--- src/rtl/module_pipe_flops.sv ---
// Elastic valid/ready register pipeline for the phy_rx datapath: DEPTH stages of WIDTH-bit words.
// Optional upstream-violation counter on drop_cnt is built when PIPE_DROP_CNT_EN is defined.
module module_pipe_flops #(
  parameter  int WIDTH = 32,
  parameter  int DEPTH = 3,
  localparam int CNTW  = $clog2(DEPTH + 1)
) (
  input  logic             clk_pipe,
  input  logic             reset,
  input  logic             valid_in,
  input  logic [WIDTH-1:0] data_in,
  output logic             ready_out,
  output logic             valid_out,
  output logic [WIDTH-1:0] data_out,
  input  logic             ready_in,
  output logic [CNTW-1:0]  occupancy
`ifdef PIPE_DROP_CNT_EN
  ,
  output logic [7:0]       drop_cnt
`endif
);

  // Handshake: a word moves across a boundary on a cycle where valid and ready are both high;
  // valid never depends on ready, and ready_out may depend combinationally on ready_in.

  logic [DEPTH-1:0] r_v;
  logic [WIDTH-1:0] r_d [DEPTH];
  logic [CNTW-1:0]  r_occ;

  logic [DEPTH-1:0] w_en;
  logic [DEPTH-1:0] w_src_v;
  logic [DEPTH-1:0] w_v_nxt;
  logic [WIDTH-1:0] w_src_d [DEPTH];
  logic [CNTW-1:0]  w_pop;

  genvar gi;
  generate
    for (gi = 0; gi < DEPTH; gi++) begin : g_stage
      // Unrolled enable chain: a stage may load when any stage at or after it is empty, or the sink is ready.
      assign w_en[gi] = ready_in | ~(&r_v[DEPTH-1:gi]);
      if (gi == 0) begin : g_head
        assign w_src_v[gi] = valid_in;
        assign w_src_d[gi] = data_in;
      end else begin : g_body
        assign w_src_v[gi] = r_v[gi-1];
        assign w_src_d[gi] = r_d[gi-1];
      end
      assign w_v_nxt[gi] = w_en[gi] ? w_src_v[gi] : r_v[gi];
    end
  endgenerate

  always_comb begin
    w_pop = '0;
    for (int i = 0; i < DEPTH; i++) begin
      w_pop = w_pop + CNTW'(w_v_nxt[i]);
    end
  end

  always_ff @(posedge clk_pipe) begin
    if (reset) begin
      r_v   <= '0;
      r_occ <= '0;
      for (int i = 0; i < DEPTH; i++) begin
        r_d[i] <= '0;
      end
    end else begin
      r_v   <= w_v_nxt;
      r_occ <= w_pop;
      // Data only moves with a valid word; bubbles leave the old payload in place.
      for (int i = 0; i < DEPTH; i++) begin
        if (w_en[i] && w_src_v[i]) begin
          r_d[i] <= w_src_d[i];
        end
      end
    end
  end

  assign ready_out = w_en[0];
  assign valid_out = r_v[DEPTH-1];
  assign data_out  = r_d[DEPTH-1];
  assign occupancy = r_occ;

`ifdef PIPE_DROP_CNT_EN
  logic [7:0] r_drop;

  always_ff @(posedge clk_pipe) begin
    if (reset) begin
      r_drop <= '0;
    end else if (valid_in && !w_en[0] && (r_drop != 8'hFF)) begin
      r_drop <= r_drop + 8'd1;
    end
  end

  assign drop_cnt = r_drop;
`endif

endmodule

--- config.mk ---
export PLATFORM = asap7
export DESIGN_NAME = module_pipe_flops
export DESIGN_NICKNAME = d
export VERILOG_FILES = /design/src/rtl/module_pipe_flops.sv
export SDC_FILE = /design/constraint.sdc
export NUM_CORES = 1
export LEC_CHECK = 0
export BUFFER_PORTS_ARGS = -buffer_cell BUFx2_ASAP7_75t_R
export CAP_MARGIN = 25
export CORE_ASPECT_RATIO = 1.2
export CORE_MARGIN = 1.5
export CORE_UTILIZATION = 35
export CORNER = TC
export DETAILED_ROUTE_END_ITERATION = 10
export HOLD_SLACK_MARGIN = 8.0
export PLACE_DENSITY = 0.66
export SLEW_MARGIN = 20
export SYNTH_ARGS = -nofsm -noshare
export SYNTH_HDL_FRONTEND = slang
export SYNTH_SLANG_ARGS = --single-unit
--- constraint.sdc ---
# times in ps, capacitances in fF
create_clock -name clk_pipe -period 248 [get_ports clk_pipe]
set_clock_uncertainty 10 [all_clocks]
set_input_delay 49.6 -clock clk_pipe [delete_from_list [all_inputs] [get_ports clk_pipe]]
set_output_delay 49.6 -clock clk_pipe [all_outputs]
set_load 2 [all_outputs]
==> results.md <==
- Status: complete, but fails checks
- Failing checks: setup timing
- Post-synth top flop: DFFHQNx1
- Detailed Routing Iterations Pass 1: 2
- Worst Slack Setup Final: -5.81 ps
- HPWL Detailed: 651 um
- VDD IR-drop max: 8660 uV
- CP max stage cell: DFFHQNx1
- Synth-to-Final Area Change: 22.6%
- Clock network power share: 0.316
- H-tree levels: 3
- Seq pwr share: 0.585
- First-pass GRT wire length: 1540 um
- Core area: 149 um2
- Avg Cell Area, Syn: about 0.16 um2
- Switching Fraction: 0.263
- ANT nets after route: 0
- CTS buffer count: 9
- #FFs+latches synth: between 100 and 150
- Final GP Congestion: 0.532
- Rel. slew slack: 0.853
- Skew-Pair Late Insertion Delay: 67 ps
- Most instantiated cells after synthesis: 101 x DFFHQNx1, 70 x INVx1, 64 x OAI22x1
- Port Buffers: 71
- Global route overflow: 0
- Syn Std Cell Area: between 50 and 60 um2
- Chip height: 16.5 um
- Fin crit period: 254 ps
- Vias in the first global route: approximately 3300
- Kind of start point of the critical path: flip-flop
- CP startpoint: r_v[1]
- Post-synth net total: 377
- Clock Path Buffers: 2
- Top-count cell post-synth: DFFHQNx1
- Crit Reg-Reg Startpoint: r_v[1]
- Final Util: 0.441
- Endpoints failing setup: 1
- Vias: 3166
- Ant diodes: 0
- Fin cells: 554
- Area contributors post-synth: DFFHQNx1 55%, OAI22x1 17%, AO22x2 8.2%, INVx1 5.7%, BUFx2 4.5%
- Ports: 72
- Iteration-0 DRC Markers: 54
- WP data arrival: ~190 ps
- HP Class: input pin to flip-flop
- Placed Cells: 469
- Combinational share of power: 0.099
- Final period util: 1.02
- Routed wire length: 953 um
- Share of the synthesized area in the top cell type: 0.552
- Unrepaired setup endpoints after global routing: true
- Worst-path cell chain: OR4x1, BUFx3
- Int Pwr: 0.000640 W
- Die width: between 10 and 15 um
- Fmax: 3940 MHz
- CP bufs+invs: 1
- # fillers: about 690
- Setup TNS: -5.81 ps
- NetSw: 0.000229 W
- Critical path depth: 2
- Leakage: 55.7 nW
- Total die area: 236 um2
- Max-Cap Viols: 0
- Final hold vios: 0
- Clock transition at the registers of the reported paths: 32 ps
- Average wire per standard cell: about 1.7 um
- Worst slew pin tran: around 47 ps
- Layout Nets: slightly below 500
- Pin count of the biggest net entering global routing: 33
- Reg2reg path depth: 6
- Area leader, netlist: DFFHQNx1
- Total global-route track usage: 0.0517
- Fraction of layout instances using a drive strength above 1: 0.461
- DRC Markers: 0
- Register-to-register setup slack: 12 ps
- Yosys cell types: 22
- Crit-path max cell delay: approximately 59 ps
- Row count: 49
- Root Driver: BUFx4
- Worst Path Max Fanout: 2
- Seq/Total Area, Yosys: 0.552
- Syn. warnings: 1
- TritonCTS clock tree: built
- WP data required: 188 ps
- Worst path top cell family by delay: flip-flops
- CP endpoint kind: output port
- Vias per cell: 5.71
- Reg-to-reg endpoint: r_d[0][58]
- Initial Utilization: 0.359
- PwrDens: around 13000 nW/um2
- Fin. max-slew vios: 0
- Syn Inst Count: 340
- Clock tree sinks: about 100
- Crit Path Category: flip-flop to output port
- Post-synth ARST share: 0
- Setup crit end: ready_out
power groups by stage:
stage	Sequential (W)	Combinational, W	Clock (W)
2_1_floorplan	0.000528	0.0000526	0
3_3_place_gp	0.000529	0.0000672	0
3_5_place_dp	0.000530	0.0000679	0
4_1_cts	0.000508	0.0000861	0.000282
5_1_grt	0.000509	0.0000906	0.000297
6_report	0.000508	0.0000859	0.000275
flip-flops by register name, summed over array words and instances, names as in the netlist:
register   count
r_d           96
r_v            3
occupancy      2
how the worst min path moves through the flow:
stage / start / to / slack (ps) / depth (start not counted)
after floorplan: r_d[0][64] / r_d[0][64] / 41 / 1
after global placement: r_d[0][24] / r_d[0][56] / 42 / 1
after detailed placement: r_d[0][20] / r_d[0][52] / 42 / 1
after CTS: valid_in / r_v[0] / 14 / 4
after global routing: valid_in / r_v[0] / 11 / 4
final: valid_in / r_v[0] / 15 / 4
cell families after synthesis:
family | synth area share
AOI/OAI and AO/OA | 0.267
adders and majority gates | 0.00382
buffers and inverters | 0.149
DFF | 0.552
and+or+nand+nor | 0.0287
final cells by class:
class,instances,area [um2],area share
Sequential cell,101,29.5,0.450
Clock inverter,6,0.656,0.0100
Timing Repair Buffer,154,12.2,0.187
Inverter,71,3.13,0.0479
Tap cell,98,2.86,0.0436
Clock buffer,10,1.12,0.0171
Multi-Input combinational cell,114,16.0,0.245
per-layer routing:
layer / GRT usage / routed length (um)
M7: 0 / 0
M2: 0.108 / 393
M3: 0.100 / 442
M6: 0 / 0
M5: 0.0212 / 52
M4: 0.0238 / 66
per-stage QoR:
stage / area [um2] / setup slack [ps] / hold WS (ps) / power, W
finish: 65.5 / -5.81 / 15.2 / 0.000869
global route: 65.5 / -18.7 / 11.5 / 0.000897
CTS: 65.3 / -9.08 / 14.1 / 0.000876
detailed placement: 58.4 / 4.35 / 42.2 / 0.000597
global placement: 58.4 / 8.36 / 42.1 / 0.000597
floorplan: 53.4 / 14.5 / 41.0 / 0.000581
cells in the final DEF, fill, tap and decap left out, drive strengths merged:
cell    synthesis  routed
BUF            54     164
DFFHQN        101     101
INV            71      77
OAI22          64      64
AO22           32      32
NAND2           3       3
AND2            3       3
AO21            2       2
NOR2            2       2
NAND3           2       2
OR4             1       1
OR2             1       1
OR3             1       1
AND3            1       1
AOI21           1       1
FA              1       1
worst min-delay path: stages:
cell	delay, ps
BUFx2	18
INVx1	10
NAND2x1	12
AND2x2	21
repair_timing:
| item | in CTS | in global routing |
|---|---|---|
| pin swaps | 1 | 2 |
| setup buffers | 3 | 0 |
| setup endpoints to repair | 1 | 19 |
| resized for setup | 1 | 5 |
| hold endpoints to repair | 34 | 0 |
| hold buffers | 66 | 0 |
(Power assumes the default switching activity.)
